This run uses the ASAP7 PDK with modified .lib files. The gates' delay, capacitance and power values were changed, so the results differ from those of the original ASAP7. The other PDK files (.lef, .gds, wire RC) are unchanged.

==> config.mk <==
export PLATFORM = asap7
export DESIGN_NAME = ddr3_cs_n_lane_ctrl_flat
export DESIGN_NICKNAME = d
export VERILOG_FILES = /design/src/rtl/ddr3_phy_pkg.sv /design/src/rtl/ddr3_cs_n_lane_ctrl_if.sv /design/src/rtl/ddr3_dly_step_seq.sv /design/src/rtl/ddr3_cs_n_lane_ctrl.sv /design/src/flat_wrapper.sv
export SDC_FILE = /design/constraint.sdc
export NUM_CORES = 1
export LEC_CHECK = 0
export BC_NLDM_LIB_FILES = /design/modified/asap7sc7p5t_AO_RVT_FF_nldm_211120.lib /design/modified/asap7sc7p5t_INVBUF_RVT_FF_nldm_220122.lib /design/modified/asap7sc7p5t_OA_RVT_FF_nldm_211120.lib /design/modified/asap7sc7p5t_SIMPLE_RVT_FF_nldm_211120.lib /design/modified/asap7sc7p5t_SEQ_RVT_FF_nldm_220123.lib
export BUFFER_PORTS_ARGS = -buffer_cell BUFx3_ASAP7_75t_R
export CORE_ASPECT_RATIO = 0.7
export CORE_MARGIN = 0.75
export CORE_UTILIZATION = 45
export CORNER = BC
export DETAILED_ROUTE_END_ITERATION = 12
export GPL_ROUTABILITY_DRIVEN = 0
export PLACE_DENSITY = 0.74
export RECOVER_POWER = 50
export SYNTH_ARGS = -nofsm -noshare
export SYNTH_HDL_FRONTEND = slang
export SYNTH_SLANG_ARGS = --single-unit
==> constraint.sdc <==
# times in ps, capacitances in fF
create_clock -name FAB_CLK -period 880 [get_ports FAB_CLK]
set_clock_uncertainty 5 [all_clocks]
set_input_delay 88 -clock FAB_CLK [delete_from_list [all_inputs] [get_ports FAB_CLK]]
set_output_delay 88 -clock FAB_CLK [all_outputs]
set_load 5 [all_outputs]
==> src/rtl/ddr3_phy_pkg.sv <==
// Shared types and constants for the DDR3 CS_N lane: nibble geometry,
// idle chip-select pattern and the delay-step sequencer state encoding.
package ddr3_phy_pkg;

  localparam int NIBBLE_W = 4;
  localparam logic [NIBBLE_W-1:0] CS_N_IDLE = 4'b1111;

  typedef enum logic [2:0] {
    DS_IDLE = 3'd0,
    DS_LOAD = 3'd1,
    DS_MOVE = 3'd2,
    DS_GAP  = 3'd3,
    DS_DONE = 3'd4
  } dly_state_t;

  // Limit a requested step count to the taps still available in that direction.
  function automatic logic [7:0] clamp_steps(input logic [7:0] steps, input logic [7:0] avail);
    return (steps > avail) ? avail : steps;
  endfunction

endpackage

==> src/rtl/ddr3_cs_n_lane_ctrl_if.sv <==
// Fabric/IOD-facing signal bundle of the CS_N lane controller. The slave
// modport is the controller's view; master is the view of whoever drives it.
interface ddr3_cs_n_lane_ctrl_if;
  import ddr3_phy_pkg::*;

  logic                OUT_EN;
  logic                CMD_VALID;
  logic                CMD_READY;
  logic [1:0]          CMD_SLOT;
  logic [NIBBLE_W-1:0] TX_DATA_0;
  logic [NIBBLE_W-1:0] OE_DATA_0;
  logic                DLY_REQ_VALID;
  logic                DLY_REQ_READY;
  logic                DLY_REQ_LOAD;
  logic                DLY_REQ_DIR;
  logic [7:0]          DLY_REQ_STEPS;
  logic                DLY_DONE;
  logic                DLY_ERR;
  logic [7:0]          TAP_POS;
  logic                DELAY_LINE_MOVE_0;
  logic                DELAY_LINE_DIRECTION_0;
  logic                DELAY_LINE_LOAD_0;
  logic                DELAY_LINE_OUT_OF_RANGE_0;

  modport slave (
    input  OUT_EN, CMD_VALID, CMD_SLOT,
    input  DLY_REQ_VALID, DLY_REQ_LOAD, DLY_REQ_DIR, DLY_REQ_STEPS,
    input  DELAY_LINE_OUT_OF_RANGE_0,
    output CMD_READY, TX_DATA_0, OE_DATA_0,
    output DLY_REQ_READY, DLY_DONE, DLY_ERR, TAP_POS,
    output DELAY_LINE_MOVE_0, DELAY_LINE_DIRECTION_0, DELAY_LINE_LOAD_0
  );

  modport master (
    output OUT_EN, CMD_VALID, CMD_SLOT,
    output DLY_REQ_VALID, DLY_REQ_LOAD, DLY_REQ_DIR, DLY_REQ_STEPS,
    output DELAY_LINE_OUT_OF_RANGE_0,
    input  CMD_READY, TX_DATA_0, OE_DATA_0,
    input  DLY_REQ_READY, DLY_DONE, DLY_ERR, TAP_POS,
    input  DELAY_LINE_MOVE_0, DELAY_LINE_DIRECTION_0, DELAY_LINE_LOAD_0
  );

endinterface

==> src/rtl/ddr3_dly_step_seq.sv <==
// Output delay-line training sequencer: turns one request into LOAD or a
// clamped, gap-spaced train of MOVE pulses and tracks the tap position.
module ddr3_dly_step_seq
  import ddr3_phy_pkg::*;
#(
  parameter int MAX_TAP  = 127,
  parameter int TAP_INIT = 1,
  parameter int STEP_GAP = 2
) (
  input  logic       clk,
  input  logic       rst_n,
  input  logic       req_valid_i,
  input  logic       req_load_i,
  input  logic       req_dir_i,
  input  logic [7:0] req_steps_i,
  input  logic       oor_i,
  output logic       req_ready_o,
  output logic       done_o,
  output logic       err_o,
  output logic [7:0] tap_pos_o,
  output logic       move_o,
  output logic       dir_o,
  output logic       load_o
);

  localparam logic [2:0] S_IDLE = 3'(DS_IDLE);
  localparam logic [2:0] S_LOAD = 3'(DS_LOAD);
  localparam logic [2:0] S_MOVE = 3'(DS_MOVE);
  localparam logic [2:0] S_GAP  = 3'(DS_GAP);
  localparam logic [2:0] S_DONE = 3'(DS_DONE);

  localparam logic [7:0] MAX_TAP_W  = 8'(MAX_TAP);
  localparam logic [7:0] TAP_INIT_W = 8'(TAP_INIT);
  localparam logic [3:0] GAP_LAST   = 4'(STEP_GAP - 1);

  logic [2:0] state_q, state_d;
  logic [7:0] rem_q, rem_d;
  logic [7:0] tap_q, tap_d;
  logic [3:0] gap_q, gap_d;
  logic       dir_q, dir_d;
  logic       err_q, err_d;
  logic [7:0] avail;
  logic [7:0] clamped;

  assign avail   = req_dir_i ? (MAX_TAP_W - tap_q) : tap_q;
  assign clamped = clamp_steps(req_steps_i, avail);

  always_comb begin
    state_d = state_q;
    rem_d   = rem_q;
    gap_d   = gap_q;
    dir_d   = dir_q;
    err_d   = err_q;
    case (state_q)
      S_IDLE: begin
        if (req_valid_i) begin
          dir_d = req_dir_i;
          err_d = 1'b0;
          gap_d = 4'd0;
          if (req_load_i) begin
            state_d = S_LOAD;
          end else begin
            rem_d   = clamped;
            err_d   = (clamped != req_steps_i);
            state_d = (clamped == 8'd0) ? S_DONE : S_MOVE;
          end
        end
      end
      S_LOAD: state_d = S_DONE;
      S_MOVE: begin
        rem_d = rem_q - 8'd1;
        gap_d = 4'd0;
        if (oor_i) begin
          err_d   = 1'b1;
          rem_d   = 8'd0;
          state_d = S_DONE;
        end else if (rem_q == 8'd1) begin
          state_d = S_DONE;
        end else begin
          state_d = S_GAP;
        end
      end
      S_GAP: begin
        if (oor_i) begin
          err_d   = 1'b1;
          rem_d   = 8'd0;
          state_d = S_DONE;
        end else if (gap_q == GAP_LAST) begin
          gap_d   = 4'd0;
          state_d = S_MOVE;
        end else begin
          gap_d = gap_q + 4'd1;
        end
      end
      S_DONE:  state_d = S_IDLE;
      default: state_d = S_IDLE;
    endcase
  end

  // Tap follows the state being entered so TAP_POS changes on the same edge
  // that raises MOVE or LOAD.
  always_comb begin
    tap_d = tap_q;
    if (state_d == S_MOVE) begin
      tap_d = dir_d ? (tap_q + 8'd1) : (tap_q - 8'd1);
    end else if (state_d == S_LOAD) begin
      tap_d = TAP_INIT_W;
    end
  end

  always_ff @(posedge clk or negedge rst_n) begin
    if (!rst_n) begin
      state_q <= S_IDLE;
      rem_q   <= 8'd0;
      tap_q   <= TAP_INIT_W;
      gap_q   <= 4'd0;
      dir_q   <= 1'b0;
      err_q   <= 1'b0;
    end else begin
      state_q <= state_d;
      rem_q   <= rem_d;
      tap_q   <= tap_d;
      gap_q   <= gap_d;
      dir_q   <= dir_d;
      err_q   <= err_d;
    end
  end

  assign req_ready_o = (state_q == S_IDLE);
  assign done_o      = (state_q == S_DONE);
  assign move_o      = (state_q == S_MOVE);
  assign load_o      = (state_q == S_LOAD);
  assign dir_o       = dir_q;
  assign err_o       = err_q;
  assign tap_pos_o   = tap_q;

endmodule

==> src/rtl/ddr3_cs_n_lane_ctrl.sv <==
// Fabric-side driver for the DDR3 CS_N IOD lane: packs chip-select commands
// into the 4:1 TX/OE nibbles and hosts the delay-line step sequencer.
module ddr3_cs_n_lane_ctrl
  import ddr3_phy_pkg::*;
#(
  parameter int MAX_TAP  = 127,
  parameter int TAP_INIT = 1,
  parameter int STEP_GAP = 2
) (
  input logic                  FAB_CLK,
  input logic                  ARST_N,
  ddr3_cs_n_lane_ctrl_if.slave lane
);

  logic                ready_q;
  logic                accept;
  logic [NIBBLE_W-1:0] oe_q;
  logic [NIBBLE_W-1:0] tx_q;
  logic [NIBBLE_W-1:0] tx_d;

  assign accept = lane.CMD_VALID & ready_q;

  // Only the accepted slot drives CS_N low; bit 0 leaves the serialiser first.
  generate
    for (genvar gi = 0; gi < NIBBLE_W; gi++) begin : g_slot
      assign tx_d[gi] = ~(accept && (lane.CMD_SLOT == 2'(gi)));
    end
  endgenerate

  always_ff @(posedge FAB_CLK or negedge ARST_N) begin
    if (!ARST_N) begin
      ready_q <= 1'b0;
      oe_q    <= '0;
      tx_q    <= CS_N_IDLE;
    end else begin
      ready_q <= lane.OUT_EN;
      oe_q    <= {NIBBLE_W{lane.OUT_EN}};
      tx_q    <= tx_d;
    end
  end

  assign lane.CMD_READY = ready_q;
  assign lane.OE_DATA_0 = oe_q;
  assign lane.TX_DATA_0 = tx_q;

  ddr3_dly_step_seq #(
    .MAX_TAP  (MAX_TAP),
    .TAP_INIT (TAP_INIT),
    .STEP_GAP (STEP_GAP)
  ) u_step_seq (
    .clk         (FAB_CLK),
    .rst_n       (ARST_N),
    .req_valid_i (lane.DLY_REQ_VALID),
    .req_load_i  (lane.DLY_REQ_LOAD),
    .req_dir_i   (lane.DLY_REQ_DIR),
    .req_steps_i (lane.DLY_REQ_STEPS),
    .oor_i       (lane.DELAY_LINE_OUT_OF_RANGE_0),
    .req_ready_o (lane.DLY_REQ_READY),
    .done_o      (lane.DLY_DONE),
    .err_o       (lane.DLY_ERR),
    .tap_pos_o   (lane.TAP_POS),
    .move_o      (lane.DELAY_LINE_MOVE_0),
    .dir_o       (lane.DELAY_LINE_DIRECTION_0),
    .load_o      (lane.DELAY_LINE_LOAD_0)
  );

endmodule

==> src/flat_wrapper.sv <==
// flat-port wrapper written by rule: the top's interface ports become plain ports
module ddr3_cs_n_lane_ctrl_flat import ddr3_phy_pkg::*;
#(
  parameter int MAX_TAP  = 127,
  parameter int TAP_INIT = 1,
  parameter int STEP_GAP = 2
)
  (FAB_CLK, ARST_N, lane_OUT_EN, lane_CMD_VALID, lane_CMD_SLOT, lane_DLY_REQ_VALID, lane_DLY_REQ_LOAD, lane_DLY_REQ_DIR, lane_DLY_REQ_STEPS, lane_DELAY_LINE_OUT_OF_RANGE_0, lane_CMD_READY, lane_TX_DATA_0, lane_OE_DATA_0, lane_DLY_REQ_READY, lane_DLY_DONE, lane_DLY_ERR, lane_TAP_POS, lane_DELAY_LINE_MOVE_0, lane_DELAY_LINE_DIRECTION_0, lane_DELAY_LINE_LOAD_0);
  ddr3_cs_n_lane_ctrl_if lane_i ();
  input logic FAB_CLK;
  input logic ARST_N;
  input wire logic [$bits(lane_i.OUT_EN)-1:0] lane_OUT_EN;
  input wire logic [$bits(lane_i.CMD_VALID)-1:0] lane_CMD_VALID;
  input wire logic [$bits(lane_i.CMD_SLOT)-1:0] lane_CMD_SLOT;
  input wire logic [$bits(lane_i.DLY_REQ_VALID)-1:0] lane_DLY_REQ_VALID;
  input wire logic [$bits(lane_i.DLY_REQ_LOAD)-1:0] lane_DLY_REQ_LOAD;
  input wire logic [$bits(lane_i.DLY_REQ_DIR)-1:0] lane_DLY_REQ_DIR;
  input wire logic [$bits(lane_i.DLY_REQ_STEPS)-1:0] lane_DLY_REQ_STEPS;
  input wire logic [$bits(lane_i.DELAY_LINE_OUT_OF_RANGE_0)-1:0] lane_DELAY_LINE_OUT_OF_RANGE_0;
  output wire logic [$bits(lane_i.CMD_READY)-1:0] lane_CMD_READY;
  output wire logic [$bits(lane_i.TX_DATA_0)-1:0] lane_TX_DATA_0;
  output wire logic [$bits(lane_i.OE_DATA_0)-1:0] lane_OE_DATA_0;
  output wire logic [$bits(lane_i.DLY_REQ_READY)-1:0] lane_DLY_REQ_READY;
  output wire logic [$bits(lane_i.DLY_DONE)-1:0] lane_DLY_DONE;
  output wire logic [$bits(lane_i.DLY_ERR)-1:0] lane_DLY_ERR;
  output wire logic [$bits(lane_i.TAP_POS)-1:0] lane_TAP_POS;
  output wire logic [$bits(lane_i.DELAY_LINE_MOVE_0)-1:0] lane_DELAY_LINE_MOVE_0;
  output wire logic [$bits(lane_i.DELAY_LINE_DIRECTION_0)-1:0] lane_DELAY_LINE_DIRECTION_0;
  output wire logic [$bits(lane_i.DELAY_LINE_LOAD_0)-1:0] lane_DELAY_LINE_LOAD_0;
  assign lane_i.OUT_EN = lane_OUT_EN;
  assign lane_i.CMD_VALID = lane_CMD_VALID;
  assign lane_i.CMD_SLOT = lane_CMD_SLOT;
  assign lane_i.DLY_REQ_VALID = lane_DLY_REQ_VALID;
  assign lane_i.DLY_REQ_LOAD = lane_DLY_REQ_LOAD;
  assign lane_i.DLY_REQ_DIR = lane_DLY_REQ_DIR;
  assign lane_i.DLY_REQ_STEPS = lane_DLY_REQ_STEPS;
  assign lane_i.DELAY_LINE_OUT_OF_RANGE_0 = lane_DELAY_LINE_OUT_OF_RANGE_0;
  assign lane_CMD_READY = lane_i.CMD_READY;
  assign lane_TX_DATA_0 = lane_i.TX_DATA_0;
  assign lane_OE_DATA_0 = lane_i.OE_DATA_0;
  assign lane_DLY_REQ_READY = lane_i.DLY_REQ_READY;
  assign lane_DLY_DONE = lane_i.DLY_DONE;
  assign lane_DLY_ERR = lane_i.DLY_ERR;
  assign lane_TAP_POS = lane_i.TAP_POS;
  assign lane_DELAY_LINE_MOVE_0 = lane_i.DELAY_LINE_MOVE_0;
  assign lane_DELAY_LINE_DIRECTION_0 = lane_i.DELAY_LINE_DIRECTION_0;
  assign lane_DELAY_LINE_LOAD_0 = lane_i.DELAY_LINE_LOAD_0;
  ddr3_cs_n_lane_ctrl #(.MAX_TAP(MAX_TAP), .TAP_INIT(TAP_INIT), .STEP_GAP(STEP_GAP)) u_core (.FAB_CLK(FAB_CLK), .ARST_N(ARST_N), .lane(lane_i));
endmodule
==> asap7_excerpts/config.mk <==
# Excerpt of asap7/config.mk
# The design's config.mk overrides what is set with ?=.
export DONT_USE_CELLS          = *x1p*_ASAP7* *xp*_ASAP7*
export DONT_USE_CELLS          += SDF* ICG*
export PLACE_DENSITY ?= 0.60
export MIN_ROUTING_LAYER       ?= M2
export MIN_CLK_ROUTING_LAYER   ?= M4
export MAX_ROUTING_LAYER       ?= M7
==> asap7_excerpts/tech.lef <==
# Excerpt of asap7/lef/asap7_tech_1x_201209.lef
LAYER M1
  TYPE ROUTING ;
  DIRECTION VERTICAL ;
  PITCH 0.036 ;
  WIDTH 0.018 ;
END M1
LAYER M2
  TYPE ROUTING ;
  DIRECTION HORIZONTAL ;
  WIDTH 0.018 ;
  PITCH 0.045 0.036 ;
END M2
LAYER M3
  TYPE ROUTING ;
  DIRECTION VERTICAL ;
  PITCH 0.036 ;
  WIDTH 0.018 ;
END M3
LAYER M4
  TYPE ROUTING ;
  DIRECTION HORIZONTAL ;
  PITCH 0.048 ;
  WIDTH 0.024 ;
END M4
LAYER M5
  TYPE ROUTING ;
  DIRECTION VERTICAL ;
  PITCH 0.048 ;
  WIDTH 0.024 ;
END M5
LAYER M6
  TYPE ROUTING ;
  DIRECTION HORIZONTAL ;
  PITCH 0.064 ;
  WIDTH 0.032 ;
END M6
LAYER M7
  TYPE ROUTING ;
  DIRECTION VERTICAL ;
  PITCH 0.064 ;
  WIDTH 0.032 ;
  TYPE ROUTING ;
  DIRECTION VERTICAL ;
END M7
# Excerpt of asap7/lef/asap7sc7p5t_28_R_1x_220121a.lef
SITE asap7sc7p5t
  CLASS CORE ;
  SIZE 0.054 BY 0.270 ;
END asap7sc7p5t
==> asap7_excerpts/setRC.tcl <==
# Excerpt of asap7/setRC.tcl
# Resistance in kohm and capacitance in fF, per um of wire. Final timing uses extracted values instead.
set_layer_rc -layer M2 -resistance 4.62311E-02 -capacitance 1.84542E-01
set_layer_rc -layer M3 -resistance 3.63251E-02 -capacitance 1.53955E-01
set_layer_rc -layer M4 -resistance 2.03083E-02 -capacitance 1.89434E-01
set_layer_rc -layer M5 -resistance 1.93005E-02 -capacitance 1.71593E-01
set_layer_rc -layer M6 -resistance 1.18619E-02 -capacitance 1.76146E-01
set_layer_rc -layer M7 -resistance 1.25311E-02 -capacitance 1.47030E-01
set_wire_rc -signal -resistance 3.23151E-02 -capacitance 1.73323E-01
set_wire_rc -clock -resistance 5.13971E-02 -capacitance 1.44549E-01
==> asap7_excerpts/modified/cells.lib <==
/* modified .lib: these are not the original PDK's values */
/* An excerpt, not the whole library; the values are the modified ones that the flow read. It holds,
   for a selection of cell families, the type with the most instances after synthesis of the first
   run. It also covers part of the worst setup path after layout of the first run. Some of that
   path's arcs have their delay table, with only the index points near the path's slews and loads.
   The other tables are samples, cut to their first index points. Units and nominal conditions, the
   same in each file, are given once. Other cells, attributes and tables are omitted. */
/* /design/modified/asap7sc7p5t_AO_RVT_FF_nldm_211120.lib (modified) */
library (asap7sc7p5t_AO_RVT_FF_nldm_211120) {
  delay_model : table_lookup;
  capacitive_load_unit (1,ff);
  leakage_power_unit : "1pW";
  time_unit : "1ps";
  voltage_unit : "1V";
  nom_voltage : 0.77;
  lu_table_template (delay_template_7x7_x1) {
    variable_1 : input_net_transition;
    variable_2 : total_output_net_capacitance;
  }
  power_lut_template (power_template_7x7_x1) {
    variable_1 : input_transition_time;
    variable_2 : total_output_net_capacitance;
  }
  cell (AO21x1_ASAP7_75t_R) {
    area : 0.08748;
    leakage_power () {
      value : 68.8927;
    }
    pin (Y) {
      direction : output;
      function : "(A1 * A2) + (B)";
      timing () {
        related_pin : "A1";
        timing_sense : positive_unate;
        timing_type : combinational;
        cell_fall (delay_template_7x7_x1) {
          index_1 ("80, 160, 320");
          index_2 ("0.72, 1.44, 2.88");
          values ( \
            "44.7411, 48.4545, 54.4097", \
            "58.4984, 62.4743, 68.8487", \
            "79.6202, 84.0054, 90.9153" \
          );
        }
      }
      internal_power () {
        related_pin : "B";
        when : "(!A1 * !A2)";
        rise_power (power_template_7x7_x1) {
          index_1 ("5, 10, 20");
          index_2 ("0.72, 1.44, 2.88");
          values ( \
            "0.0797203, 0.0834707, 0.0867232", \
            "0.0758925, 0.0789786, 0.082345", \
            "0.0736512, 0.0764486, 0.0800038" \
          );
        }
      }
    }
    pin (A1) {
      direction : input;
      capacitance : 0.539407;
      rise_capacitance : 0.539407;
      fall_capacitance : 0.532089;
    }
    pin (A2) {
      direction : input;
      capacitance : 0.551731;
      rise_capacitance : 0.551731;
      fall_capacitance : 0.551581;
    }
    pin (B) {
      direction : input;
      capacitance : 0.551983;
      rise_capacitance : 0.545332;
      fall_capacitance : 0.551983;
    }
  }
}
/* /design/modified/asap7sc7p5t_INVBUF_RVT_FF_nldm_220122.lib (modified) */
library (asap7sc7p5t_INVBUF_RVT_FF_nldm_211120) {
  lu_table_template (delay_template_7x7_x1) {
    variable_1 : input_net_transition;
    variable_2 : total_output_net_capacitance;
  }
  cell (BUFx2_ASAP7_75t_R) {
    area : 0.0729;
    leakage_power () {
      value : 66.9735;
    }
    pin (Y) {
      direction : output;
      function : "A";
      timing () {
        related_pin : "A";
        timing_sense : positive_unate;
        timing_type : combinational;
        cell_rise (delay_template_7x7_x1) {
          index_1 ("5, 10");
          index_2 ("1.44, 2.88, 5.76");
          values ( \
            "17.8379, 21.0527, 26.7532", \
            "19.9812, 23.1878, 28.8918" \
          );
        }
      }
    }
    pin (A) {
      direction : input;
      capacitance : 0.657828;
      rise_capacitance : 0.657828;
      fall_capacitance : 0.657445;
    }
  }
  cell (INVx1_ASAP7_75t_R) {
    area : 0.04374;
    leakage_power () {
      value : 40.7702;
    }
    pin (Y) {
      direction : output;
      function : "!A";
      timing () {
        related_pin : "A";
        timing_sense : negative_unate;
        timing_type : combinational;
        cell_rise (delay_template_7x7_x1) {
          index_1 ("5, 10, 20");
          index_2 ("0.72, 1.44");
          values ( \
            "5.97175, 8.24243", \
            "7.67116, 10.176", \
            "10.0762, 13.4033" \
          );
        }
      }
    }
    pin (A) {
      direction : input;
      capacitance : 0.806785;
      rise_capacitance : 0.80674;
      fall_capacitance : 0.806785;
    }
  }
}
/* /design/modified/asap7sc7p5t_OA_RVT_FF_nldm_211120.lib (modified) */
library (asap7sc7p5t_OA_RVT_FF_nldm_211120) {
  lu_table_template (delay_template_7x7_x1) {
    variable_1 : input_net_transition;
    variable_2 : total_output_net_capacitance;
  }
  power_lut_template (power_template_7x7_x1) {
    variable_1 : input_transition_time;
    variable_2 : total_output_net_capacitance;
  }
  cell (OA211x2_ASAP7_75t_R) {
    area : 0.11664;
    leakage_power () {
      value : 72.5142;
    }
    pin (Y) {
      direction : output;
      function : "(A1 * B * C) + (A2 * B * C)";
      internal_power () {
        related_pin : "C";
        when : "(!A1 * A2 * B)";
        rise_power (power_template_7x7_x1) {
          index_1 ("5, 10");
          index_2 ("1.44, 2.88, 5.76");
          values ( \
            "0.195916, 0.201037, 0.20892", \
            "0.194099, 0.199047, 0.206998" \
          );
        }
      }
    }
    pin (A1) {
      direction : input;
      capacitance : 0.530343;
      rise_capacitance : 0.525906;
      fall_capacitance : 0.530343;
    }
    pin (A2) {
      direction : input;
      capacitance : 0.559011;
      rise_capacitance : 0.558666;
      fall_capacitance : 0.559011;
    }
    pin (B) {
      direction : input;
      capacitance : 0.428277;
      rise_capacitance : 0.428277;
      fall_capacitance : 0.421685;
    }
    pin (C) {
      direction : input;
      capacitance : 0.438316;
      rise_capacitance : 0.438316;
      fall_capacitance : 0.430359;
    }
  }
  cell (OAI21x1_ASAP7_75t_R) {
    area : 0.11664;
    pin (Y) {
      direction : output;
      function : "(!A1 * !A2) + (!B)";
      timing () {
        related_pin : "A2";
        timing_sense : negative_unate;
        timing_type : combinational;
        cell_fall (delay_template_7x7_x1) {
          index_1 ("20, 40, 80");
          index_2 ("2.88, 5.76, 11.52");
          values ( \
            "26.0639, 37.7502, 60.1226", \
            "31.5485, 44.5125, 68.1599", \
            "38.9162, 54.7305, 81.6588" \
          );
        }
      }
    }
    pin (A1) {
      direction : input;
      capacitance : 1.21443;
      rise_capacitance : 1.21443;
      fall_capacitance : 1.20042;
    }
    pin (A2) {
      direction : input;
      capacitance : 1.05734;
      rise_capacitance : 1.05606;
      fall_capacitance : 1.05734;
    }
    pin (B) {
      direction : input;
      capacitance : 1.35131;
      rise_capacitance : 1.3507;
      fall_capacitance : 1.35131;
    }
  }
}
/* /design/modified/asap7sc7p5t_SIMPLE_RVT_FF_nldm_211120.lib (modified) */
library (asap7sc7p5t_SIMPLE_RVT_FF_nldm_250407) {
  lu_table_template (delay_template_7x7) {
    variable_1 : input_net_transition;
    variable_2 : total_output_net_capacitance;
  }
  cell (AND2x2_ASAP7_75t_R) {
    area : 0.08748;
    cell_leakage_power : 63.9726;
    leakage_power () {
      value : 63.9726;
    }
    pin (Y) {
      direction : output;
      function : "(A * B)";
    }
    pin (A) {
      direction : input;
      capacitance : 0.435456;
      rise_capacitance : 0.435456;
      fall_capacitance : 0.426762;
    }
    pin (B) {
      direction : input;
      capacitance : 0.444298;
      rise_capacitance : 0.443627;
      fall_capacitance : 0.444298;
    }
  }
  cell (AND4x1_ASAP7_75t_R) {
    area : 0.10206;
    pin (Y) {
      direction : output;
      function : "(A * B * C * D)";
      timing () {
        related_pin : "D";
        timing_sense : positive_unate;
        timing_type : combinational;
        cell_rise (delay_template_7x7) {
          index_1 ("20, 40, 80");
          index_2 ("2.88, 5.76, 11.52, 23.04");
          values ( \
            "39.8533, 50.692, 70.728, 109.844", \
            "41.9006, 52.8479, 72.9571, 112.07", \
            "44.8378, 55.9038, 76.1829, 115.485" \
          );
        }
      }
    }
    pin (A) {
      direction : input;
      capacitance : 0.506344;
      rise_capacitance : 0.505419;
      fall_capacitance : 0.506344;
    }
    pin (B) {
      direction : input;
      capacitance : 0.472671;
      rise_capacitance : 0.472671;
      fall_capacitance : 0.464553;
    }
    pin (C) {
      direction : input;
      capacitance : 0.471325;
      rise_capacitance : 0.471325;
      fall_capacitance : 0.462487;
    }
    pin (D) {
      direction : input;
      capacitance : 0.485143;
      rise_capacitance : 0.485143;
      fall_capacitance : 0.475743;
    }
  }
  cell (FAx1_ASAP7_75t_R) {
    area : 0.20412;
    cell_leakage_power : 94.5295;
    leakage_power () {
      value : 94.5295;
    }
    pin (CON) {
      direction : output;
      function : "(!A * !B) + (!A * !CI) + (!B * !CI)";
      timing () {
        related_pin : "A";
        timing_sense : negative_unate;
        timing_type : combinational;
        cell_rise (delay_template_7x7) {
          index_1 ("5, 10, 20");
          index_2 ("0.72, 1.44, 2.88");
          values ( \
            "21.0692, 26.739, 37.9541", \
            "23.1006, 28.7895, 40.0378", \
            "26.8167, 32.5053, 43.782" \
          );
        }
      }
    }
    pin (SN) {
      direction : output;
      function : "(A * B * !CI) + (A * !B * CI) + (!A * B * CI) + (!A * !B * !CI)";
    }
    pin (A) {
      direction : input;
      capacitance : 2.32934;
      rise_capacitance : 2.32934;
      fall_capacitance : 2.3272;
    }
    pin (B) {
      direction : input;
      capacitance : 2.55586;
      rise_capacitance : 2.55213;
      fall_capacitance : 2.55586;
    }
    pin (CI) {
      direction : input;
      capacitance : 1.88247;
      rise_capacitance : 1.87991;
      fall_capacitance : 1.88247;
    }
  }
  cell (NAND2x1_ASAP7_75t_R) {
    area : 0.08748;
    cell_leakage_power : 83.9762;
    leakage_power () {
      value : 83.9762;
    }
    pin (Y) {
      direction : output;
      function : "(!A) + (!B)";
      timing () {
        related_pin : "A";
        timing_sense : negative_unate;
        timing_type : combinational;
        cell_rise (delay_template_7x7) {
          index_1 ("5, 10, 20");
          index_2 ("0.72, 1.44");
          values ( \
            "14.6568, 18.4411", \
            "17.7546, 21.5615", \
            "23.2362, 27.7658" \
          );
        }
      }
    }
    pin (A) {
      direction : input;
      capacitance : 0.949502;
      rise_capacitance : 0.949502;
      fall_capacitance : 0.919873;
    }
    pin (B) {
      direction : input;
      capacitance : 0.950884;
      rise_capacitance : 0.949467;
      fall_capacitance : 0.950884;
    }
  }
  cell (NOR2x1_ASAP7_75t_R) {
    area : 0.08748;
    cell_leakage_power : 47.2491;
    leakage_power () {
      value : 47.2491;
    }
    pin (Y) {
      direction : output;
      function : "(!A * !B)";
      timing () {
        related_pin : "B";
        timing_sense : negative_unate;
        timing_type : combinational;
        cell_rise (delay_template_7x7) {
          index_1 ("10, 20, 40");
          index_2 ("0.72, 1.44, 2.88");
          values ( \
            "12.0552, 15.4654, 21.7229", \
            "14.9547, 19.5201, 26.8442", \
            "18.8393, 24.7735, 34.3368" \
          );
        }
      }
    }
    pin (A) {
      direction : input;
      capacitance : 1.22017;
      rise_capacitance : 1.17908;
      fall_capacitance : 1.22017;
    }
    pin (B) {
      direction : input;
      capacitance : 1.23669;
      rise_capacitance : 1.23669;
      fall_capacitance : 1.2345;
    }
  }
  cell (OR3x1_ASAP7_75t_R) {
    area : 0.08748;
    cell_leakage_power : 90.2803;
    leakage_power () {
      value : 90.2803;
    }
    pin (Y) {
      direction : output;
      function : "(A) + (B) + (C)";
      timing () {
        related_pin : "A";
        timing_sense : positive_unate;
        timing_type : combinational;
        cell_rise (delay_template_7x7) {
          index_1 ("5, 10, 20");
          index_2 ("0.72, 1.44, 2.88");
          values ( \
            "14.1795, 17.1339, 22.6714", \
            "16.1769, 19.1351, 24.6833", \
            "18.9053, 21.9061, 27.5302" \
          );
        }
      }
    }
    pin (A) {
      direction : input;
      capacitance : 0.758286;
      rise_capacitance : 0.758286;
      fall_capacitance : 0.756862;
    }
    pin (B) {
      direction : input;
      capacitance : 0.711297;
      rise_capacitance : 0.697694;
      fall_capacitance : 0.711297;
    }
    pin (C) {
      direction : input;
      capacitance : 0.749671;
      rise_capacitance : 0.734469;
      fall_capacitance : 0.749671;
    }
  }
  cell (TIEHIx1_ASAP7_75t_R) {
    area : 0.04374;
    cell_leakage_power : 0.821604;
    leakage_power () {
      value : 0.821604;
    }
    pin (H) {
      direction : output;
      function : "1";
    }
  }
  cell (XOR2x2_ASAP7_75t_R) {
    area : 0.16038;
    cell_leakage_power : 181.378;
    leakage_power () {
      value : 181.378;
    }
    pin (Y) {
      direction : output;
      function : "(A * !B) + (!A * B)";
      timing () {
        related_pin : "A";
        timing_sense : non_unate;
        timing_type : combinational;
        cell_fall (delay_template_7x7) {
          index_1 ("80, 160");
          index_2 ("2.88, 5.76");
          values ( \
            "65.1367, 72.4914", \
            "83.5712, 91.3325" \
          );
        }
      }
    }
    pin (A) {
      direction : input;
      capacitance : 1.08545;
      rise_capacitance : 1.0014;
      fall_capacitance : 1.08545;
    }
    pin (B) {
      direction : input;
      capacitance : 1.1791;
      rise_capacitance : 1.1791;
      fall_capacitance : 1.17197;
    }
  }
}
/* /design/modified/asap7sc7p5t_SEQ_RVT_FF_nldm_220123.lib (modified) */
library (asap7sc7p5t_SEQ_RVT_FF_nldm_220123) {
  lu_table_template (delay_template_7x7) {
    variable_1 : input_net_transition;
    variable_2 : total_output_net_capacitance;
  }
  power_lut_template (passive_power_template_7x1) {
    variable_1 : input_transition_time;
  }
  cell (DFFASRHQNx1_ASAP7_75t_R) {
    area : 0.37908;
    leakage_power () {
      value : 114.403;
    }
    pin (QN) {
      direction : output;
      function : "IQN";
      timing () {
        related_pin : "CLK";
        timing_sense : non_unate;
        timing_type : rising_edge;
        cell_rise (delay_template_7x7) {
          index_1 ("20, 40");
          index_2 ("5.76, 11.52, 23.04");
          values ( \
            "86.1147, 109.701, 153.628", \
            "91.7312, 115.308, 159.262" \
          );
        }
      }
    }
    pin (CLK) {
      direction : input;
      capacitance : 0.56353;
      rise_capacitance : 0.56353;
      fall_capacitance : 0.563313;
      internal_power () {
        when : "(!D * !RESETN * !SETN * !QN)";
        rise_power (passive_power_template_7x1) {
          index_1 ("5, 10");
          values ( \
            "0.170595, 0.168127" \
          );
        }
      }
    }
    pin (D) {
      direction : input;
      capacitance : 0.69824;
      rise_capacitance : 0.69824;
      fall_capacitance : 0.694972;
    }
    pin (RESETN) {
      direction : input;
      capacitance : 0.899258;
      rise_capacitance : 0.899258;
      fall_capacitance : 0.896339;
    }
    pin (SETN) {
      direction : input;
      capacitance : 1.3042;
      rise_capacitance : 1.30156;
      fall_capacitance : 1.3042;
    }
    ff (IQN,IQNN) {
      clear : "!SETN";
      clocked_on : "CLK";
      next_state : "!D";
      preset : "!RESETN";
    }
  }
}
# results with the modified .lib
# After elaboration in Yosys (flattened, before gate mapping)
# Cells that the tools add are included.
[classes] add_sub_neg=5 n_mul=0 n_div=0 magnitude_cmp=1 eq_ne=17 shift=0 mux=28 bitwise_logic=5 reduce_logical=14
[ops] op="$mux 8" count=9
[ops] op="$pmux 8 s3" count=1
[ops] op="$mux 3" count=7
[ops] op="$sub 8x1->8 const B" count=2
[ops] op="$mux 4" count=3
[ops] op="$pmux 3 s4" count=1
[ops] op="$pmux 4 s3" count=1
[ops] op="$eq 3x2->1 const B" count=3
[ops] op="$add 8x1->8 const B" count=1
[ops] op="$eq 8x1->1 const B" count=1
[ops] op="$gt 8x8->1" count=1
[ops] op="$logic_not 8->1" count=1
[ops] op="$ne 2x2->1 const B" count=4
[ops] op="$ne 8x8->1" count=1
[ops] op="$sub 7x8->8 const A" count=1
[ops] op="$eq 3x1->1 const B" count=2
[ops] op="$reduce_and 3->1" count=2
[ops] op="$mux 1" count=5
[ops] op="$add 4x1->4 const B" count=1
[ops] op="$eq 2x2->1 const B" count=2
[ops] op="$eq 4x1->1 const B" count=1
[ops] op="$logic_and 1x1->1" count=4
[ops] op="$not 1->1" count=4
[ops] op="$reduce_and 4->1" count=1
[ops] op="10 further kinds" count=11
[word_totals] ff_bits=31 latch_bits=0 mem_bits_rw=0 romBits=0 inputBits=18 elab_cells=79 n_memories=0

# Longest topological paths before layout
# Gate-level depths: netlist of the first run.
[logic_depth] depth_word=12 ltp_mapped=14

# Cells and area by module
# A second synthesis of the first run with hierarchy kept.
[hier_totals] cells_unflattened=303 hier_area_um2=37.689
[by_module_without_submodules] mod="ddr3_dly_step_seq" instances=1 cells_per_inst=281 area_each_um2=34.671 seq_area_each_um2=9.477
[by_module_without_submodules] mod="ddr3_cs_n_lane_ctrl" instances=1 cells_per_inst=22 area_each_um2=3.018 seq_area_each_um2=1.895

# Least setup slack after synthesis of the first run
# Ideal clock, no wire load.
[synth_path] path_kind="register to register" startpoint="reg u_core.u_step_seq.state_q[2]" endpoint="reg u_core.u_step_seq.tap_q[7] (netlist: u_core.u_step_seq.tap_pos_o[7])" setup_time_ps=9.8 arrival_ps=561.7 t_required_ps=865.2 setup_slack_ps=303.5 stages_incl_launch_ff=15 path_buffers=1 period_less_slack_ps=576.5 path_cell_list="DFFASRHQNx1 > AND3x1 > BUFx2 > NAND2x1 > AO21x1 > INVx1 > FAx1 > INVx1 > FAx1 > INVx1 > AND5x1 > AOI22x1 > OA22x2 > OA211x2 > AO21x1"
[synth_via] elab_cells_between_ends=14
[synth_rtl] element="start, declared" line="ddr3_dly_step_seq.sv:36" text="logic [2:0] state_q, state_d;"
[synth_rtl] element="start signal, assigned" line="ddr3_dly_step_seq.sv:120" text="state_q <= state_d;"
[synth_rtl] element="$logic_not 3->1"
[synth_rtl] element="named net lane_DLY_REQ_READY" line="flat_wrapper.sv:23" text="output wire logic [$bits(lane_i.DLY_REQ_READY)-1:0] lane_DLY_REQ_READY;"
[synth_rtl] element="$mux 1" line="ddr3_dly_step_seq.sv:54" text="case (state_q)"
[synth_rtl] element="named net u_core.u_step_seq.dir_d" line="ddr3_dly_step_seq.sv:40" text="logic dir_q, dir_d;"
[synth_rtl] element="$mux 8" line="ddr3_dly_step_seq.sv:105" text="tap_d = dir_d ? (tap_q + 8'd1) : (tap_q - 8'd1);"
[synth_rtl] element="$mux 8" line="ddr3_dly_step_seq.sv:104" text="if (state_d == S_MOVE) begin"
[synth_rtl] element="end signal, assigned" line="ddr3_dly_step_seq.sv:122" text="tap_q <= tap_d;"
[synth_rtl] element="end, declared" line="ddr3_dly_step_seq.sv:38" text="logic [7:0] tap_q, tap_d;"
# The timed path passes the listed nets, and every way through them passes these cells.
# A chain may end at the register's enable or synchronous reset.

# Worst setup path after layout of the first run
[layout_path] startpoint="reg u_core.u_step_seq.tap_q[5] (netlist: u_core.u_step_seq.tap_pos_o[5])" endpoint="reg u_core.u_step_seq.tap_q[6] (netlist: u_core.u_step_seq.tap_pos_o[6])"
[layout_via] elab_chain_len=11 elab_cells_between_ends=16
[layout_lines] element="$sub 7x8->8" line="ddr3_dly_step_seq.sv:45" text="assign avail = req_dir_i ? (MAX_TAP_W - tap_q) : tap_q;"
[layout_lines] element="$mux 8" line="ddr3_dly_step_seq.sv:45"
[layout_lines] element="$gt 8x8->1" line="ddr3_phy_pkg.sv:18" text="return (steps > avail) ? avail : steps;"
[layout_lines] element="$mux 8" line="ddr3_phy_pkg.sv:18"
[layout_lines] element="$logic_not 8->1" line="ddr3_dly_step_seq.sv:65" text="state_d = (clamped == 8'd0) ? S_DONE : S_MOVE;"
[layout_lines] element="$mux 3" line="ddr3_dly_step_seq.sv:65"
[layout_lines] element="$mux 3" line="ddr3_dly_step_seq.sv:60" text="if (req_load_i) begin"
[layout_lines] element="$mux 3" line="ddr3_dly_step_seq.sv:56" text="if (req_valid_i) begin"
[layout_lines] element="$pmux 3 s4" line="ddr3_dly_step_seq.sv:54"
[layout_lines] element="$eq 3x2->1 or $eq 3x1->1 (tied branches)" line="ddr3_dly_step_seq.sv:104, ddr3_dly_step_seq.sv:106"
[layout_lines] element="$mux 8 or $reduce_bool 2->1 (tied branches)"
# Several ways; a longest one is shown, not always the timed one.

# Use of the excerpt's cells after synthesis of the first run
[synth_cell_usage] cell="INVx1" count=34 total_area_um2=1.487
[synth_cell_usage] cell="AO21x1" count=33 total_area_um2=2.887
[synth_cell_usage] cell="DFFASRHQNx1" count=30 total_area_um2=11.372
[synth_cell_usage] cell="AND2x2" count=19 total_area_um2=1.662
[synth_cell_usage] cell="OA211x2" count=16 total_area_um2=1.866
[synth_cell_usage] cell="NOR2x1" count=15 total_area_um2=1.312
[synth_cell_usage] cell="BUFx2" count=14 total_area_um2=1.021
[synth_cell_usage] cell="NAND2x1" count=13 total_area_um2=1.137
[synth_cell_usage] cell="OAI21x1" count=11 total_area_um2=1.283
[synth_cell_usage] cell="XOR2x2" count=10 total_area_um2=1.604
[synth_cell_usage] cell="OR3x1" count=9 total_area_um2=0.787
[synth_cell_usage] cell="AND4x1" count=6 total_area_um2=0.612
[synth_cell_usage] cell="FAx1" count=2 total_area_um2=0.408
[synth_cell_usage] cell="TIEHIx1" count=1 total_area_um2=0.044
[synth_cell_usage] cell="other types (24)" count=86 total_area_um2=10.410
[synth_cell_usage] cell="all cells" count=299 total_area_um2=37.893

# Slew, load and delay along the final worst setup path of the first run
# With extracted wires. A load is pins plus wire; the timer also models wire resistance, so a delay can differ from the table's value at that load.
[layout_path_start] path_kind="register to register" launch_clock_arrival_ps=59.0
[layout_arcs] cell="DFFASRHQNx1" arc="CLK->QN" edges="rise->rise" wire_delay_in_ps=0.0 in_slew_ps=22.4 fanout=9 load_fF=9.72 arc_delay_ps=102.2 t_out_ps=161.1
[layout_arcs] cell="XOR2x2" arc="A->Y" edges="rise->fall" wire_delay_in_ps=1.3 in_slew_ps=98.8 fanout=3 load_fF=2.90 arc_delay_ps=69.3 t_out_ps=231.8
[layout_arcs] cell="OA211x2" arc="A2->Y" edges="fall->fall" wire_delay_in_ps=0.4 in_slew_ps=24.2 fanout=1 load_fF=0.72 arc_delay_ps=51.5 t_out_ps=283.6
[layout_arcs] cell="OA211x2" arc="A2->Y" edges="fall->fall" wire_delay_in_ps=0.1 in_slew_ps=18.1 fanout=2 load_fF=3.19 arc_delay_ps=57.0 t_out_ps=340.7
[layout_arcs] cell="NOR2x1" arc="B->Y" edges="fall->rise" wire_delay_in_ps=0.4 in_slew_ps=30.8 fanout=3 load_fF=2.63 arc_delay_ps=29.3 t_out_ps=370.5
[layout_arcs] cell="OA21x2" arc="B->Y" edges="rise->rise" wire_delay_in_ps=0.2 in_slew_ps=39.2 fanout=7 load_fF=6.78 arc_delay_ps=58.4 t_out_ps=429.1
[layout_arcs] cell="OA211x2" arc="A1->Y" edges="rise->rise" wire_delay_in_ps=0.5 in_slew_ps=50.0 fanout=2 load_fF=2.11 arc_delay_ps=60.0 t_out_ps=489.6
[layout_arcs] cell="AND4x1" arc="D->Y" edges="rise->rise" wire_delay_in_ps=0.3 in_slew_ps=25.4 fanout=11 load_fF=8.88 arc_delay_ps=61.0 t_out_ps=550.9
[layout_arcs] cell="OAI21x1" arc="A2->Y" edges="rise->fall" wire_delay_in_ps=2.0 in_slew_ps=78.6 fanout=8 load_fF=6.12 arc_delay_ps=55.9 t_out_ps=608.8
[layout_arcs] cell="AO21x1" arc="A1->Y" edges="fall->fall" wire_delay_in_ps=0.3 in_slew_ps=80.1 fanout=1 load_fF=1.12 arc_delay_ps=46.8 t_out_ps=655.9
[layout_capture] arrival_ps=656.0 t_required_ps=929.1 setup_slack_ps=273.1

# results with the modified .lib
==> metrics, run 1 <==
Adder-Cell Fraction of Synth Area 1.42%; RSZ-0062 raised after global routing false; Largest stage delay, worst path 102 ps; largest family of logic cells by synthesized area compound AO/OA/AOI/OAI gates; R2R Path Start u_core.u_step_seq.tap_pos_o[5]$_DFFE_PN0P_; CP max FO 11; DRT iter0 DRCs 51; Die Height 9.18 µm; core area 82.5 µm²; Pleak 21.3 nW; post-synthesis compound-gate area fraction between 20% and 30%; largest net degree at the start of global routing 31; cts bufs inserted 5; Critical path origin u_core.u_step_seq.tap_pos_o[5]$_DFFE_PN0P_; Critical Path Most Common Cell OA211x2; Total Die Area 114 µm²; run status finished clean; fraction of layout cells with a size suffix above 1 34.6%; crit-path cells XOR2x2 -> OA211x2 -> OA211x2 -> NOR2x1 -> OA21x2 -> OA211x2 -> AND4x1 -> OAI21x1 -> AO21x1; crit path to u_core.u_step_seq.tap_pos_o[6]$_DFFE_PN0P_; DRT Pass-1 Iters 4; Register-to-Register Path Depth 9; vias in the first global route around 2700; Min Hold Slack 17.4 ps; switching share of power 55.0%; Power per Cell Area 7340 nW/µm²; Gate Count Post-Synth 299; reg2reg setup slack 273 ps; Mapped Avg Cell Area 0.127 µm²; HPWL after detailed placement 617 µm; post-route setup TNS 0 ps; Max Fclk 1650 MHz; Num Clock Sinks 30; top post-synthesis cells by area DFFASRHQNx1, AO21x1, OA211x2; clock transition at the registers of the reported paths about 23 ps; Die X 12.5 µm; Setup crit end kind register; WL/cell 1.91 µm; hold buffer count at cts 0; max-cap violations 0; Critical Path RT 929 ps; final hold vios 0; H-Tree Depth 2; clock buffer depth 2; flops & latches, synth 30; post-synthesis cell type count 38; Post-synth top cells INVx1, AO21x1, DFFASRHQNx1; max-slew violations 0; area grow syn2layout 14.9%; post-CTS sizing 0; CP Launch Type register; Post-Route WL 792 µm; vias after detailed routing about 3000; diodes inserted 0; CP max-delay cell DFFASRHQNx1; reg-to-reg endpoint u_core.u_step_seq.tap_pos_o[6]$_DFFE_PN0P_; antenna-violating nets left 0; combinational power share between 60 and 70%; crit path DAT 656 ps; Psw 0.176 mW; layout net count 377; top-count cell post-synth INVx1; Worst-Margin Slew 164 ps; post-route minimum period 607 ps; kind of critical path register to register; synthesized cell area 37.9 µm²; IO Pins 41; Top FF cell, synth DFFASRHQNx1; gr ovfl total 0; XOR/XNOR share of the synthesized area between 8 and 9%; fin crit share 69.0%; Total GRT Usage 8.80%; yosys warns 1; Initial Util between 40% and 50%; fillers 442; PortBufs 40; Post-synth ARST share 100%; top cell type by total area after synthesis DFFASRHQNx1; first-pass GRT wire length about 1.3 mm; dpl cells 406; Clock power frac 12.3%; Core Rows 28; Internal Power 0.144 mW; sequential share of power about a fifth; worst skew pair latency 60 ps; setup bufs post-CTS 0; sequential element share of the synthesized area 30.0%; Via-to-Cell Ratio 7.25; # setup viols final 0; CTS tree built; Yosys top cell area share 30.0%; DRC 0; Worst slew margin 48.8%; CTS root buffer BUFx4; Simple-Gate Fraction of Synth Area 25.0%; Worst IR Drop VDD roughly 2.1 mV; non-filler cells, final 414; worst min path class input pin to register
==> sequential cells by signal, summed over array words and instances, names as in the netlist <==
| register | cells |
|---|---|
| u_core.u_step_seq.state_q | 3 |
| u_core.lane.TX_DATA_0 | 4 |
| u_core.u_step_seq.err_o | 1 |
| u_core.u_step_seq.tap_pos_o | 8 |
| u_core.u_step_seq.gap_q | 4 |
| u_core.lane.OE_DATA_0 | 1 |
| u_core.u_step_seq.rem_q | 8 |
| u_core.u_step_seq.dir_o | 1 |
==> cells in the final DEF (no fill, tap or decap), types with 2 or more instances in the layout <==
cell | synthesis | routed
BUFx4 | 0 | 5
OA211x2 | 16 | 16
AND3x1 | 19 | 19
NOR3x1 | 2 | 2
DFFASRHQNx1 | 30 | 30
AO21x1 | 33 | 33
AOI22x1 | 3 | 3
AO32x1 | 6 | 6
BUFx2 | 14 | 8
NAND2x1 | 13 | 13
AND2x2 | 19 | 19
AND5x1 | 3 | 3
AND4x1 | 6 | 6
INVx1 | 34 | 34
INVx2 | 2 | 3
AOI21x1 | 8 | 8
FAx1 | 2 | 2
OR4x1 | 5 | 5
BUFx3 | 0 | 32
OR2x2 | 8 | 8
OAI21x1 | 11 | 11
XOR2x2 | 10 | 10
OR3x1 | 9 | 9
NOR2x1 | 15 | 15
OA31x2 | 2 | 2
XNOR2x2 | 9 | 9
TIEHIx1 | 1 | 30
OA21x2 | 5 | 5
==> power by group through the flow <==
stage               combinational, mW  clock [mW]  sequential [mW]
global placement                0.213           0           0.0653
global route                    0.226      0.0412           0.0677
CTS                             0.215      0.0395           0.0651
floorplan                       0.196           0           0.0539
detailed placement              0.214           0           0.0656
finish                          0.215      0.0392           0.0655
==> per-stage QoR <==
stage	instance area (µm²)	worst slack [ps]	power, mW	util, %
2_1_floorplan	39.2	304	0.250	-
3_3_place_gp	42.6	274	0.278	51.6
3_5_place_dp	42.6	276	0.280	51.6
4_1_cts	43.6	281	0.320	52.9
5_1_grt	43.5	256	0.335	52.8
6_report	43.5	273	0.320	52.8
==> worst min-delay path by stage <==
stage | from | end | slack [ps] | depth (start not counted)
after detailed placement | u_core.u_step_seq.err_o$_DFFE_PN0P_ | u_core.u_step_seq.err_o$_DFFE_PN0P_ | 57 | 1
after global placement | u_core.u_step_seq.err_o$_DFFE_PN0P_ | u_core.u_step_seq.err_o$_DFFE_PN0P_ | 58 | 1
after CTS | lane_OUT_EN | u_core.lane.OE_DATA_0[0]$_DFF_PN0_ | 16 | 1
after global routing | lane_OUT_EN | u_core.lane.OE_DATA_0[0]$_DFF_PN0_ | 15 | 1
final | lane_OUT_EN | u_core.lane.OE_DATA_0[0]$_DFF_PN0_ | 17 | 1
after floorplan | ARST_N | u_core.lane.TX_DATA_0[0]$_DFF_PN1_ | 46 | 0
==> area by class of cell <==
cell class | count | area (µm²) | area share [%]
multi-input cells | 214 | 23.2 | 53.2
flip-flops and latches | 30 | 11.4 | 26.1
repair buffers | 40 | 3.38 | 7.77
well taps | 56 | 1.63 | 3.75
inverters | 36 | 1.60 | 3.69
tie cells | 30 | 1.31 | 3.02
clock buffers | 7 | 1.01 | 2.31
clock inverters | 1 | 0.0583 | 0.134
==> critical path: cells and delay by family, from the launching register on <==
family,cells,cell delay (ps)
and+or+nand+nor,2,90
xor gates and xnor gates,1,69
DFF,1,102
AOI/OAI and AO/OA,6,330
==> per-layer routing <==
layer | global-route usage (%) | part of all wire, % | wire length, µm | vias up
M7 | 0 | 0 | 0 | -
M3 | 14.5 | 43 | 341 | 210
M1 | - | - | - | 1116
M4 | 2.86 | 12 | 94 | 28
M5 | 1.95 | 2.3 | 18 | 0
M2 | 24.0 | 43 | 337 | 1647
M6 | 0 | 0 | 0 | 0
==> cells by family after synthesis <==
kind of cell,Yosys count
and+or+nand+nor,102
buffers and inverters,54
AOI/OAI and AO/OA,89
xor gates and xnor gates,20
DFF,30
adders and majority gates,3
other,1
(Power assumes the default switching activity.)
==> run 2, diff against run 1 <==
--- a/config.mk
+++ b/config.mk
@@ -13,7 +13,7 @@
 export CORNER = BC
 export DETAILED_ROUTE_END_ITERATION = 12
 export GPL_ROUTABILITY_DRIVEN = 0
-export PLACE_DENSITY = 0.74
+export PLACE_DENSITY = 0.76
 export RECOVER_POWER = 50
 export SYNTH_ARGS = -nofsm -noshare
 export SYNTH_HDL_FRONTEND = slang
==> constraint.sdc (replaced) <==
# times in ps, capacitances in fF
create_clock -name FAB_CLK -period 493 [get_ports FAB_CLK]
set_clock_uncertainty 5 [all_clocks]
set_input_delay 49.3 -clock FAB_CLK [delete_from_list [all_inputs] [get_ports FAB_CLK]]
set_output_delay 49.3 -clock FAB_CLK [all_outputs]
set_load 5 [all_outputs]
# results with the modified .lib
==> run 2 against run 1 <==
The flow now finishes with violations (setup timing). Sequential share of layout area down 2.2 points. Combinational power grew 120%. Critical path depth rose by 1. Maximum frequency grew 21%. Sequential cell count is the same. Critical path type unchanged.
==> metrics, run 2 (synthesis gave the netlist of run 1 again) <==
run status finished, violations left; failing checks setup timing; core area around 82 µm²; Core Rows 28; area grow syn2layout 25.3%; antenna-violating nets left 0; vias in the first global route 3029; sequential share of power between 10% and 20%; CTS root buffer BUFx4; non-filler cells, final between 400 and 500; Internal Power around 0.28 mW; H-Tree Depth 2; Setup crit end kind register; worst hold endpoint u_core.lane.TX_DATA_0[2]$_DFF_PN1_; Die X about 12 µm; CP max-delay cell DFFASRHQNx1; Total Die Area around 110 µm²; dpl cells 442; switching share of power between 50% and 60%; fraction of layout cells with a size suffix above 1 between 40% and 50%; Die Height between 9 and 10 µm; Register-to-Register Path Depth 10; CTS tree built; layout net count 422; pre-CTS setup slack -27.7 ps; kind of critical path register to register; Power per Cell Area 13100 nW/µm²; Post-Route WL 869 µm; WL/cell approximately 1.9 µm; Clock power frac 9.3%; worst min path class input pin to register; CP top delay family compound AO/OA/AOI/OAI gates; M4 wire len 109 µm; Max Fclk 2000 MHz; Via-to-Cell Ratio 6.95; reg-to-reg endpoint u_core.u_step_seq.tap_pos_o[2]$_DFFE_PN0P_; DRT iter0 DRCs slightly below 90; clock buffer depth 2; diodes inserted 0; CP max FO 8; post-route setup TNS -27.9 ps; post-route minimum period between 500 and 600 ps; Min Hold Slack 9.70 ps; post-route worst setup slack -7.08 ps; Largest stage delay, worst path 75 ps; reg2reg setup slack -7 ps; clock transition at the registers of the reported paths between 20 and 25 ps; crit path DAT 535 ps; commonest cells after routing, fill and taps aside BUFx3, AO21x1, INVx1; Worst slew margin 51.3%; most common cell after layout, fill and taps aside BUFx3; # setup viols final 5; worst skew pair latency 60 ps; Num Clock Sinks 30; Critical Path Most Common Cell XOR2x2; DRT Pass-1 Iters 4; CP bufs+invs 1; IO Pins 41; max-slew violations 0; Critical Path RT roughly 530 ps; cts bufs inserted 5; PortBufs 40; Worst IR Drop VDD roughly 3.9 mV; R2R Path Start u_core.u_step_seq.tap_pos_o[6]$_DFFE_PN0P_; Worst-Margin Slew 156 ps; hold path cells 2; RSZ-0062 raised after global routing true; combinational power share 75.2%; CP Launch Type register; final hold vios 0; Pleak 24.4 nW; largest net degree at the start of global routing 31; hold_sp lane_CMD_SLOT[0]; vias after detailed routing approximately 3200; Total GRT Usage 9.75%; gr ovfl total 0; HPWL after detailed placement 695 µm; fillers 462; crit-path cells XOR2x2 -> XOR2x2 -> OA211x2 -> NOR2x2 -> OA21x2 -> BUFx3 -> OR4x1 -> AND4x2 -> OAI21x1 -> AO21x1; max-cap violations 0; DRC 0; M2 wire length 344 µm; fin crit share 101%; M3 routed WL 398 µm; Initial Util 46.0%; Psw approximately 0.34 mW; first-pass GRT wire length 1.43 mm
## run 2: worst max path at each step
| stage | startpoint | end | slack, ps | cells after the start |
|---|---|---|---|---|
| final | u_core.u_step_seq.tap_pos_o[6]$_DFFE_PN0P_ | u_core.u_step_seq.tap_pos_o[2]$_DFFE_PN0P_ | -7 | 10 |
| after global routing | u_core.u_step_seq.tap_pos_o[6]$_DFFE_PN0P_ | u_core.u_step_seq.tap_pos_o[2]$_DFFE_PN0P_ | -15 | 10 |
| after CTS | u_core.u_step_seq.tap_pos_o[6]$_DFFE_PN0P_ | u_core.u_step_seq.tap_pos_o[1]$_DFFE_PN0P_ | -8 | 10 |
| after detailed placement | u_core.u_step_seq.tap_pos_o[1]$_DFFE_PN0P_ | u_core.u_step_seq.tap_pos_o[1]$_DFFE_PN0P_ | -28 | 9 |
| after global placement | u_core.u_step_seq.tap_pos_o[1]$_DFFE_PN0P_ | u_core.u_step_seq.tap_pos_o[2]$_DFFE_PN0P_ | -16 | 9 |
| after floorplan | u_core.u_step_seq.tap_pos_o[1]$_DFFE_PN0P_ | u_core.u_step_seq.tap_pos_o[7]$_DFFE_PN0P_ | -32 | 10 |
## run 2: final cells by class
type / instances / area, µm² / share of cell area (%)
Sequential cell: 30 / 11.4 / 24.0
Clock buffer: 6 / 0.685 / 1.44
Timing Repair Buffer: 84 / 7.30 / 15.4
Tie cell: 30 / 1.31 / 2.76
Clock inverter: 1 / 0.0729 / 0.154
Tap cell: 56 / 1.63 / 3.44
Multi-Input combinational cell: 215 / 23.4 / 49.4
Inverter: 36 / 1.66 / 3.50
## run 2: timing repair
item                       4_1_cts  5_1_grt
pin swaps                       13       17
resized for setup                2        2
hold endpoints to repair        26        0
setup buffers                    2        3
hold buffers                     3        0
gates cloned                     1        0
setup endpoints to repair        9       11
## run 2: metal layers
layer | global-route usage, % | up-vias | part of all wire, %
M4 | 3.33 | 29 | 13
M7 | 0 | - | 0
M5 | 1.66 | 0 | 1.8
M6 | 0 | 0 | 0
M3 | 17.7 | 212 | 46
M1 | - | 1206 | -
M2 | 25.0 | 1737 | 40
## run 2: per-stage QoR
stage,power [mW],utilization [%],cell area [µm²]
5_1_grt,0.650,57.6,47.5
6_report,0.620,57.6,47.5
3_5_place_dp,0.547,55.7,45.9
3_3_place_gp,0.541,55.7,45.9
4_1_cts,0.612,57.2,47.2
2_1_floorplan,0.452,-,39.4
## run 2: power by group through the flow
stage          logic [mW]  clock network (mW)  registers [mW]
2_1_floorplan       0.356                   0          0.0965
3_3_place_gp        0.444                   0          0.0966
3_5_place_dp        0.450                   0          0.0975
4_1_cts             0.458              0.0577          0.0961
5_1_grt             0.490              0.0606          0.0989
6_report            0.466              0.0574          0.0966
